[src/rtl/shift_pipe_pkg.sv]
// Shared definitions for the shift_pipe barrel shifter.
//   WIDTH : default datapath width (power of two)
//   SHW   : shift-amount width, which is also the pipeline depth
//   op_e  : operation encodings carried alongside each operand
package shift_pipe_pkg;

  localparam int unsigned WIDTH = 16;
  localparam int unsigned SHW   = $clog2(WIDTH);

  typedef enum logic [1:0] {
    OP_ROL = 2'b00,  // rotate left
    OP_SLL = 2'b01,  // shift left logical
    OP_ROR = 2'b10,  // rotate right
    OP_SRL = 2'b11   // shift right logical
  } op_e;

endpackage

[src/rtl/shift_stage.sv]
// Combinational conditional shift by a fixed distance.
//   en     : apply the shift when high, otherwise pass data_i through
//   oper   : rotate/shift direction and fill mode
//   data_i : operand
//   data_o : result
module shift_stage #(
  parameter int unsigned WIDTH = shift_pipe_pkg::WIDTH,
  parameter int unsigned DIST  = 1
) (
  input  logic                  en,
  input  shift_pipe_pkg::op_e   oper,
  input  logic [WIDTH-1:0]      data_i,
  output logic [WIDTH-1:0]      data_o
);
  import shift_pipe_pkg::*;

  always_comb begin
    data_o = data_i;
    if (en) begin
      case (oper)
        OP_ROL: data_o = {data_i[WIDTH-DIST-1:0], data_i[WIDTH-1:WIDTH-DIST]};
        OP_SLL: data_o = data_i << DIST;
        OP_ROR: data_o = {data_i[DIST-1:0], data_i[WIDTH-1:DIST]};
        OP_SRL: data_o = data_i >> DIST;
        default: data_o = data_i;
      endcase
    end
  end

endmodule

[src/rtl/shift_pipe.sv]
// Pipelined barrel shifter: one registered stage per shift-amount bit
// (shift by 1, 2, 4, ... in order), with a valid/ready handshake at both ends.
//   clk, rst_n          : clock (rising edge), asynchronous active-low reset
//   in_valid / in_ready : input handshake; in_ready is stage 0's ready
//   in_data             : operand
//   in_shamt            : shift amount 0..WIDTH-1
//   in_oper             : 00 rol, 01 sll, 10 ror, 11 srl
//   out_valid/out_ready : output handshake
//   out_data            : shifted result, held stable while stalled
module shift_pipe #(
  parameter  int unsigned WIDTH = shift_pipe_pkg::WIDTH,
  localparam int unsigned SHW   = $clog2(WIDTH)
) (
  input  logic              clk,
  input  logic              rst_n,
  input  logic              in_valid,
  output logic              in_ready,
  input  logic [WIDTH-1:0]  in_data,
  input  logic [SHW-1:0]    in_shamt,
  input  logic [1:0]        in_oper,
  output logic              out_valid,
  input  logic              out_ready,
  output logic [WIDTH-1:0]  out_data
);
  import shift_pipe_pkg::*;

  logic [SHW:0]                ready;
  logic [SHW-1:0]              valid_q, valid_d, src_valid, stage_en;
  logic [SHW-1:0][WIDTH-1:0]   data_q, data_d, src_data, shifted;
  logic [SHW-1:0][SHW-1:0]     shamt_q, shamt_d, src_shamt;
  op_e  [SHW-1:0]              oper_q, oper_d, src_oper;

  // Inputs to each stage: stage 0 from the ports, stage k from stage k-1.
  always_comb begin
    src_valid    = '0;
    src_data     = '0;
    src_shamt    = '0;
    src_oper     = {SHW{OP_ROL}};
    src_valid[0] = in_valid;
    src_data[0]  = in_data;
    src_shamt[0] = in_shamt;
    src_oper[0]  = op_e'(in_oper);
    for (int unsigned k = 1; k < SHW; k++) begin
      src_valid[k] = valid_q[k-1];
      src_data[k]  = data_q[k-1];
      src_shamt[k] = shamt_q[k-1];
      src_oper[k]  = oper_q[k-1];
    end
    for (int unsigned k = 0; k < SHW; k++) begin
      stage_en[k] = src_shamt[k][k];
    end
  end

  for (genvar g = 0; g < SHW; g++) begin : g_stage
    shift_stage #(
      .WIDTH (WIDTH),
      .DIST  (1 << g)
    ) u_stage (
      .en     (stage_en[g]),
      .oper   (src_oper[g]),
      .data_i (src_data[g]),
      .data_o (shifted[g])
    );
  end

  // Ready ripples back from the consumer; an empty stage is always ready,
  // which is what lets bubbles collapse while the output is stalled.
  always_comb begin
    ready      = '0;
    ready[SHW] = out_ready;
    for (int unsigned i = 0; i < SHW; i++) begin
      ready[SHW-1-i] = ~valid_q[SHW-1-i] | ready[SHW-i];
    end
  end

  always_comb begin
    valid_d = valid_q;
    data_d  = data_q;
    shamt_d = shamt_q;
    oper_d  = oper_q;
    for (int unsigned k = 0; k < SHW; k++) begin
      if (ready[k]) begin
        valid_d[k] = src_valid[k];
        data_d[k]  = shifted[k];
        shamt_d[k] = src_shamt[k];
        oper_d[k]  = src_oper[k];
      end
    end
  end

  always_ff @(posedge clk or negedge rst_n) begin
    if (!rst_n) begin
      valid_q <= '0;
    end else begin
      valid_q <= valid_d;
    end
  end

  // Payload registers carry no reset; their content is qualified by valid_q.
  always_ff @(posedge clk) begin
    data_q  <= data_d;
    shamt_q <= shamt_d;
    oper_q  <= oper_d;
  end

  assign in_ready  = ready[0];
  assign out_valid = valid_q[SHW-1];
  assign out_data  = data_q[SHW-1];

  // The last stage's shamt/oper travel with the data but feed nothing further.
  logic unused_tail;
  assign unused_tail = ^{shamt_q[SHW-1], oper_q[SHW-1]};

endmodule
[config.mk]
export PLATFORM = ihp-sg13g2
export DESIGN_NAME = shift_pipe
export DESIGN_NICKNAME = d
export VERILOG_FILES = /design/src/rtl/shift_pipe_pkg.sv /design/src/rtl/shift_stage.sv /design/src/rtl/shift_pipe.sv
export SDC_FILE = /design/constraint.sdc
export NUM_CORES = 1
export LEC_CHECK = 0
export BUFFER_PORTS_ARGS = -buffer_cell sg13g2_buf_2
export CORE_AREA = 30 30 141 144
export DETAILED_ROUTE_END_ITERATION = 7
export DIE_AREA = 0 0 171 174
export PLACE_DENSITY = 0.86
export SLEW_MARGIN = 20
export SYNTH_ARGS = -nofsm -noshare
export SYNTH_HDL_FRONTEND = slang
export SYNTH_SLANG_ARGS = --single-unit
[constraint.sdc]
create_clock -name clk -period 2.6 [get_ports clk]
set_clock_uncertainty 0.05 [all_clocks]
set_input_delay 0.52 -clock clk [delete_from_list [all_inputs] [get_ports clk]]
set_output_delay 0.52 -clock clk [all_outputs]
set_load 0.05 [all_outputs]
==> results.toml, run 1 <==
[detailed_routing]
final_antenna_net_count = 0
wire_per_inst_um = 21.7
viasPerCell = 5.83
drc_errors = 0
wl_metal3_um = 5020
wirelength_um = 12900
vias = 3444
metal4_length_um = 656
drtIter0Drc = 225
routedLengthmetal2_um = 7180
firstDrtPassIters = 4

[hold_path]
hold_class = "reg2reg"

[critical_path]
path_max_fanout = 8
end_kind = "output port"
critical-path-top-delay-family = "buffers and inverters"
crit_required_ns = 2.03
crit_type = "in2out"
crit_path_start_kind = "input pin"
path_buf_inv = 5
worstPathArrival_ns = 1.36
cp_slowest_cell = "buf_1"
max_stage_delay_ns = 0.18
crit_chain = "buf_2 > nand3b_1 > buf_1 > nor3_1 > buf_1 > inv_1 > buf_2"

[status]
status = "complete, but fails checks"
violations = "max-fanout violations"

[clock_network]
clock_path_buffers = 2
htree_levels = 4
tritoncts = "done"
cts-root-buf = "buf_4"
cts_setup_buffers = 0
cts.clk_slew.worst_paths_ns = 0.03
clock_sinks = 80
clock_latency_ns = 0.33
cts_resized = 0
holdBufCountCts = 0
cts_made_buffers = 17

[floorplanning]
core_mm2 = 0.0125
io-pin-count = 44
start_util = 0.604
tap_cells = 0
die_h_um = 174
die_x_um = 171
dieArea_mm2 = 0.0298
rows = 30

[layout]
nets = 619
drive_gt1_frac = 0.105
n_antenna_cell = 0
syn_to_final_growth_pct = 16.2

[pwr]
powerDensity_mw_per_mm2 = 424
peakVddDrop_mv = 4.63
p_leak_nw = 286

[synthesis]
ys_ff_latch = 80
avgSynthCellArea_um2 = 16.3
synth_seq_area_share = 0.518
syn_area_mm2 = 0.00756
postSynthCellCount = 463
ys_types = 22
yosysWarnings = 1

[global_route]
grt_pass1_wl_um = 20200
grt.total_usage = 0.0593
grt_max_degree = 17
grt_pass1_vias = 3287
antenna_found_initial = 0
grt_overflow = 0

[sta]
setup_ws_ns = 0.669
fin_crit_ns = 1.93
setup_viol = 0
tns_ns = 0
final_hold_viol_count = 0
min_period_over_period = 0.743
finalMaxSlewViolations = 0
max_freq_mhz = 518
rsz0062_at_grt = "false"
drv_fanout = 1
slew_headroom = 0.854
tightest_slew_ns = 0.366

[placed_design]
port_buffers = 43
pre_cts_slack_ns = 0.655
dp_hpwl_um = 10300
gp_congestion = 0.496

[job]
maxCapViolations = 0
power breakdown:
group / total [mW] / switching (mW) / internal (mW)
sequential: 2.22 / 0.163 / 2.05
combinational: 0.754 / 0.454 / 0.300
clock: 0.751 / 0.288 / 0.463
total: 3.72 / 0.905 / 2.81
routing by layer:
metal	vias up	share of wire	track usage
Metal5	-	0	0
Metal3	127	0.39	0.0815
Metal1	1844	-	-
Metal2	1473	0.56	0.163
Metal4	0	0.051	0.00103
registers in the layout (all words and copies together) (netlist names):
register and cells:
oper_q 6, out_data 16, data_q 48, valid_q 4, shamt_q 6
tightest hold or removal path, delay by kind of cell (launching register included):
kind / cells / cell delay, ns
DFF: 1 / 0.17
buffers and inverters: 1 / 0.04
and+or+nand+nor: 1 / 0.04
logic make-up (layout without fill, tap and decap cells):
| logic type | Yosys count | count (layout) | share of synthesized area |
|---|---|---|---|
| AO/OA/AOI/OAI | 148 | 148 | 0.188 |
| AND/OR/NAND/NOR | 143 | 143 | 0.154 |
| flip-flops | 80 | 80 | 0.518 |
| buffers and inverters | 59 | 112 | 0.0619 |
| multiplexers | 32 | 32 | 0.0768 |
| other | 1 | 76 | 0.000960 |
area by class of cell:
| type | instances | area [µm²] |
|---|---|---|
| Clock buffer | 17 | 392 |
| Fill cell | 588 | 3740 |
| Inverter | 8 | 43.5 |
| Multi-Input combinational cell | 323 | 3170 |
| Sequential cell | 80 | 3920 |
| Tie cell | 76 | 552 |
| Timing Repair Buffer | 87 | 709 |
cell usage after synthesis (all sizes together):
library cell	count	area (µm²)
a21o	8	102
a21oi	65	590
a22oi	29	315
and2	16	145
buf	51	425
dfrbpq	80	3920
inv	8	43.5
mux2	32	581
nand2	41	301
nand2b	19	172
nand3	18	163
nand3b	2	25.4
nor2	42	308
nor2b	3	27.2
nor3	1	9.07
o21ai	46	417
or2	1	9.07
tiehi	1	7.26
through the flow:
stage          cells   util  power [mW]  hold WS [ns]  area, µm²
2_1_floorplan    538      -        2.78         0.211       8100
3_5_place_dp     574  0.670        2.98         0.224       8390
6_report         591  0.701        3.72         0.228       8780
4_1_cts          591  0.701        3.74         0.236       8780
3_3_place_gp     574  0.670        2.95         0.219       8390
5_1_grt          591  0.701        3.89         0.243       8780
final timing paths:
check	endpoint	slack (ns)	cells after the start	startpoint
max	in_ready	0.67	7	out_ready
min	valid_q[1]$_DFFE_PN0P_	0.23	2	valid_q[0]$_DFFE_PN0P_
max reg2reg	data_q[11]$_DFFE_PP_	1.23	8	valid_q[3]$_DFFE_PN0P_
min reg2reg	valid_q[1]$_DFFE_PN0P_	0.23	2	valid_q[0]$_DFFE_PN0P_
max in group asynchronous	valid_q[0]$_DFFE_PN0P_	2.15	1	rst_n
min in group asynchronous	valid_q[2]$_DFFE_PN0P_	0.33	1	rst_n
layout by cell type (no fill, tap or decap), types with 19 or more instances in the layout:
cell type   n
nand2_1    40
buf_1      44
a22oi_1    29
nor2_1     41
mux2_1     32
dfrbpq_1   80
nand2b_1   19
a21oi_1    65
o21ai_1    46
buf_2      43
tiehi      76
(Power assumes the default switching activity.)
==> inputs of run 2 (changes only) <==
Settings changed: ABC_AREA from default to 1, CORE_AREA 30 30 141 144 to 30 30 150 153, DIE_AREA 0 0 171 174 to 0 0 180 183, PLACE_DENSITY 0.86 to 0.81.
Clock period 2.6 ns to 1.8 ns, I/O delays scaled along.
==> run 2 against run 1 <==
Core utilization shrank 3.6 points. Largest cell class unchanged. Critical path depth fell by 3. Sequential share of layout area fell by 3.9 points. Global-route usage grew 0.44 points. Sequential cell count stayed put. The flow still finishes with violations (max-fanout violations). Routed wire length rose by 18%. Sequential power is 43% higher. Clock-buffer cell count unchanged. Combinational power up 55%. Via count up 26%. Largest power group unchanged. Total power rose by 46%. Register-to-register slack worse by 0.76 ns.
==> results.toml, run 2 <==
[status]
status = "complete, but fails checks"
violations = "max-fanout violations"

[clock_network]
cts_made_buffers = 17
cts_setup_buffers = 0
holdBufCountCts = 0
htree_levels = 4
cts.clk_slew.worst_paths_ns = 0.03
clock_sinks = 80
cts-root-buf = "buf_4"
tritoncts = "done"
clock_latency_ns = 0.33
cts_resized = 0
clock_path_buffers = 2

[critical_path]
crit_required_ns = 1.39
crit_path_start_kind = "flop"
crit_type = "reg2out"
critical-path-top-delay-family = "simple AND/OR/NAND/NOR gates"
worstPathArrival_ns = 0.99
path_buf_inv = 1
path_max_fanout = 3
reg2reg_to = "out_data[6]$_DFFE_PP_"
r2r_start = "valid_q[3]$_DFFE_PN0P_"
end_kind = "output port"
cp_slowest_cell = "dfrbpq_1"
max_stage_delay_ns = 0.20
crit_chain = "nand2_1 > nor2_1 > nand3_1 > buf_2"
ff2ff_setup_slack_ns = 0.47
ff2ff_path_depth = 8

[global_route]
grt_max_degree = 17
grt_pass1_vias = 4177
grt_overflow = 0
grt_pass1_wl_um = 25200
antenna_found_initial = 0
grt.total_usage = 0.0637

[floorplanning]
die_x_um = 180
dieArea_mm2 = 0.0329
start_util = 0.582
io-pin-count = 44
rows = 32
core_mm2 = 0.0145
tap_cells = 0
die_h_um = 183

[sta]
tns_ns = 0
max_freq_mhz = 712
setup_ws_ns = 0.396
setup_viol = 0
min_period_over_period = 0.780
tightest_slew_ns = 0.232
whs_ns = 0.137
rsz0062_at_grt = "false"
drv_fanout = 1
fin_crit_ns = 1.40
final_hold_viol_count = 0
slew_headroom = 0.908
finalMaxSlewViolations = 0

[layout]
largest-register = "data_q"
final.fill_count = 755
syn_to_final_growth_pct = 14.4
nets = 814
stdcell_count = 786
n_antenna_cell = 0
layout_common_cells = "nand2_1 (238), dfrbpq_1 (80), tiehi (76)"
stdcell_area_mm2 = 0.00962
largest_reg_flops = 48
drive_gt1_frac = 0.0827
final_common_cell = "nand2_1"
fin_util = 0.666

[detailed_routing]
drc_errors = 0
vias = 4328
final_antenna_net_count = 0
viasPerCell = 5.51
wire_per_inst_um = 19.3
wirelength_um = 15200
drtIter0Drc = 209
firstDrtPassIters = 4

[pwr]
p_sw_frac = 0.262
power_frac_comb = 0.214
p_leak_nw = 344
power.share.sequential = 0.583
power_mw = 5.44
power.switching_mw = 1.43
p_clk_frac = 0.203
powerDensity_mw_per_mm2 = 565
intPower_mw = 4.01
peakVddDrop_mv = 19.8

[synthesis]
netlist.area_leader.share = 0.466
postSynthCellCount = 655
muxShareOfSynthArea = 0
syn_area_mm2 = 0.00842
synth_xor_area_frac = 0
synth_seq_area_share = 0.466
avgSynthCellArea_um2 = 12.8
ys_ff_latch = 80
ys.flop_type = "dfrbpq_1"
synth-compound-area-share = 0.0778
yosys.cell_count.top_type = "nand2_1"
ys_types = 18
synth_commonest_cells = "nand2_1 (238), dfrbpq_1 (80), nand3_1 (70)"
synth.area.top_cells = "dfrbpq_1 (47%), nand2_1 (21%), nand3_1 (7.5%)"
synth_simple_gate_area_frac = 0.353
synth_comb_area_leader = "simple AND/OR/NAND/NOR gates"
yosys.area.top_type = "dfrbpq_1"
yosysWarnings = 1

[placed_design]
placed_area_mm2 = 0.00923
gp_congestion = 0.492
pre_cts_slack_ns = 0.317
port_buffers = 43
dp_hpwl_um = 12200
placedCellCount = 769

[hold_path]
hp-start = "in_valid"
hold_class = "in2reg"
hold_depth = 2
holdPathEnd = "valid_q[0]$_DFFE_PN0P_"

[job]
maxCapViolations = 0
==> run 2: kinds of logic after synthesis <==
group | count (synthesis)
AO/OA/AOI/OAI | 69
other | 1
AND/OR/NAND/NOR | 382
buffers and inverters | 123
flip-flops | 80
==> run 2: cell type report <==
type	instances	area (µm²)	area share
clock buffer	17	392	0.0407
inverter	67	365	0.0379
multi-input combinational	451	3630	0.377
sequential	80	3920	0.407
tie	76	552	0.0573
timing repair buffer	95	769	0.0799
==> run 2: worst max path at each step <==
stage / endpoint / from / depth (start not counted)
after floorplan: in_ready / out_ready / 7
after global placement: data_q[47]$_DFFE_PP_ / out_ready / 10
after detailed placement: out_data[6]$_DFFE_PP_ / out_ready / 8
after CTS: in_ready / valid_q[3]$_DFFE_PN0P_ / 4
after global routing: in_ready / valid_q[3]$_DFFE_PN0P_ / 4
final: in_ready / valid_q[3]$_DFFE_PN0P_ / 4
==> run 2: layer usage <==
layer	up-vias	global-route usage	wire (µm)
Metal1	2292	-	-
Metal2	1890	0.177	8560
Metal3	146	0.0885	5880
Metal4	0	0.000538	747
Metal5	-	0	0
==> run 2: power by group through the flow <==
stage                     clock network, mW  logic [mW]  registers, mW
after floorplan                           0       0.936           3.11
after global placement                    0        1.13           3.18
after detailed placement                  0        1.16           3.20
after CTS                              1.13        1.17           3.18
after global routing                   1.19        1.31           3.21
final                                  1.10        1.17           3.17
==> inputs of run 3 (changes only) <==
Settings changed: ABC_AREA 1 to 0, CORE_AREA 30 30 150 153 to 30 30 145 148, DIE_AREA 0 0 180 183 to 0 0 175 178, PLACE_DENSITY 0.81 to 0.8.
Clock period 1.8 ns to 1.4 ns, I/O delays scaled along.
==> run 3 against run 2 <==
The flow still finishes with violations (max-fanout violations). Core utilization shrank 0.15 points. Clock power rose by 28%. Cell count down 23%. Die area decreased by 5.4%. Highest routed layer unchanged.
==> results.toml, run 3 (synthesis gave the netlist of run 1 again) <==
[placed_design]
gp_congestion = 0.493
dp_hpwl_um = 10600
placedCellCount = 582
port_buffers = 43

[clock_network]
cts-root-buf = "buf_4"
clock_latency_ns = 0.34
clock_sinks = 80
holdBufCountCts = 0
tritoncts = "done"
clock_path_buffers = 2
cts_made_buffers = 17
cts.clk_slew.worst_paths_ns = 0.03
htree_levels = 4

[sta]
fin_crit_ns = 1.29
max_freq_mhz = 778
tightest_slew_ns = 0.358
tns_ns = 0
finalMaxSlewViolations = 0
final_hold_viol_count = 0
drv_fanout = 1
setup_viol = 0
min_period_over_period = 0.919
slew_headroom = 0.857

[detailed_routing]
wire_per_inst_um = 21.9
wirelength_um = 13200
viasPerCell = 5.84
firstDrtPassIters = 4
drtIter0Drc = 200
drc_errors = 0
metal4_length_um = 686
wl_metal3_um = 5330
top_layer_used = "Metal4"
vias = 3518
final_antenna_net_count = 0
routedLengthmetal2_um = 7190

[global_route]
grt.total_usage = 0.0588
grt_max_degree = 17
grt_overflow = 0
grt_pass1_wl_um = 20900
antenna_found_initial = 0
grt_pass1_vias = 3315

[pwr]
p_clk_frac = 0.203
p_leak_nw = 338
peakVddDrop_mv = 6.87
intPower_mw = 5.25
power_frac_comb = 0.205
power.share.sequential = 0.592
powerDensity_mw_per_mm2 = 779
p_sw_frac = 0.245
power.switching_mw = 1.71
power_mw = 6.96

[status]
status = "complete, but fails checks"
violations = "max-fanout violations"

[layout]
multi_input_area_mm2 = 0.00317
layout_common_cells = "dfrbpq_1 (79), tiehi (76), a21oi_1 (65)"
final_common_cell = "dfrbpq_1"
largest_reg_flops = 48
stdcell_count = 602
final.fill_count = 643
nets = 630
drive_gt1_frac = 0.123
ff_latch_area_mm2 = 0.00392
largest-register = "data_q"
n_antenna_cell = 0
syn_to_final_growth_pct = 18.1

[critical_path]
crit_path_start_kind = "flop"
end_kind = "output port"
crit_type = "reg2out"
crit_required_ns = 1.07
path_max_fanout = 3
worstPathArrival_ns = 0.96

[floorplanning]
io-pin-count = 44
start_util = 0.562
die_h_um = 178
rows = 31
die_x_um = 175
core_mm2 = 0.0134
tap_cells = 0
dieArea_mm2 = 0.0312

[job]
maxCapViolations = 0

[hold_path]
hold_class = "in2reg"
## run 3: cell types whose count changed in the layout (fill, tap and decap cells not counted), moves of 4 or more
| cell | before | now |
|---|---|---|
| a21o_1 | 0 | 8 |
| nor2b_1 | 9 | 3 |
| nand3_1 | 70 | 18 |
| a21oi_1 | 38 | 65 |
| nand2b_1 | 6 | 19 |
| buf_2 | 44 | 48 |
| mux2_1 | 0 | 32 |
| inv_1 | 67 | 7 |
| nor3_1 | 17 | 0 |
| and2_1 | 0 | 16 |
| buf_1 | 51 | 46 |
| a22oi_1 | 16 | 29 |
| nand2_1 | 238 | 40 |
| o21ai_1 | 15 | 46 |
## run 3: timing repair
item / 4_1_cts / 5_1_grt
pin swaps: 1 / 2
setup endpoints to repair: 1 / 1
gates resized for setup: 2 / 2
setup buffers: 1 / 2
## run 3: final timing paths
check	from	endpoint	slack [ns]	depth (start not counted)
max in group asynchronous	rst_n	valid_q[3]$_DFFE_PN0P_	1.19	1
setup / recovery	valid_q[3]$_DFFE_PN0P_	in_ready	0.11	4
min in group asynchronous	rst_n	valid_q[0]$_DFFE_PN0P_	0.09	1
hold / removal	in_valid	valid_q[0]$_DFFE_PN0P_	0.06	2
setup reg to reg	valid_q[3]$_DFFE_PN0P_	data_q[12]$_DFFE_PP_	0.22	8
hold reg to reg	shamt_q[7]$_DFFE_PP_	shamt_q[11]$_DFFE_PP_	0.24	2
## run 3: critical path: stages, from the launching register on
cell	delay (ns)
dfrbpq_2	0.19
nand3b_1	0.12
nor3_2	0.14
inv_2	0.05
buf_4	0.11
## run 3: cell type report
cell class	instances	share of cell area
clock buffers	17	0.0439
inverters	8	0.00508
multi-input cells	323	0.355
flip-flops and latches	80	0.439
tie cells	76	0.0618
repair buffers	98	0.0947
## run 3: metal layers
layer   global-route usage  vias to the layer above
Metal1                   -                     1863
Metal3              0.0856                      112
Metal4             0.00145                        0
Metal5                   0                        -
Metal2               0.157                     1543
## run 3: power groups by stage
stage / Combinational, mW / Clock [mW] / Sequential (mW)
2_1_floorplan: 1.15 / 0 / 4.02
3_3_place_gp: 1.39 / 0 / 4.13
3_5_place_dp: 1.42 / 0 / 4.15
4_1_cts: 1.43 / 1.45 / 4.13
5_1_grt: 1.57 / 1.53 / 4.18
6_report: 1.43 / 1.41 / 4.12
## run 3: through the flow
stage	instance area, µm²	util	hold slack, ns	setup WS, ns
after floorplan	8100	-	0.211	0.111
after global routing	8930	0.664	0.0451	-0.00619
after CTS	8910	0.663	0.0476	0.0235
after global placement	8500	0.632	0.222	0.0787
final	8930	0.664	0.0623	0.114
after detailed placement	8500	0.632	0.230	0.0789
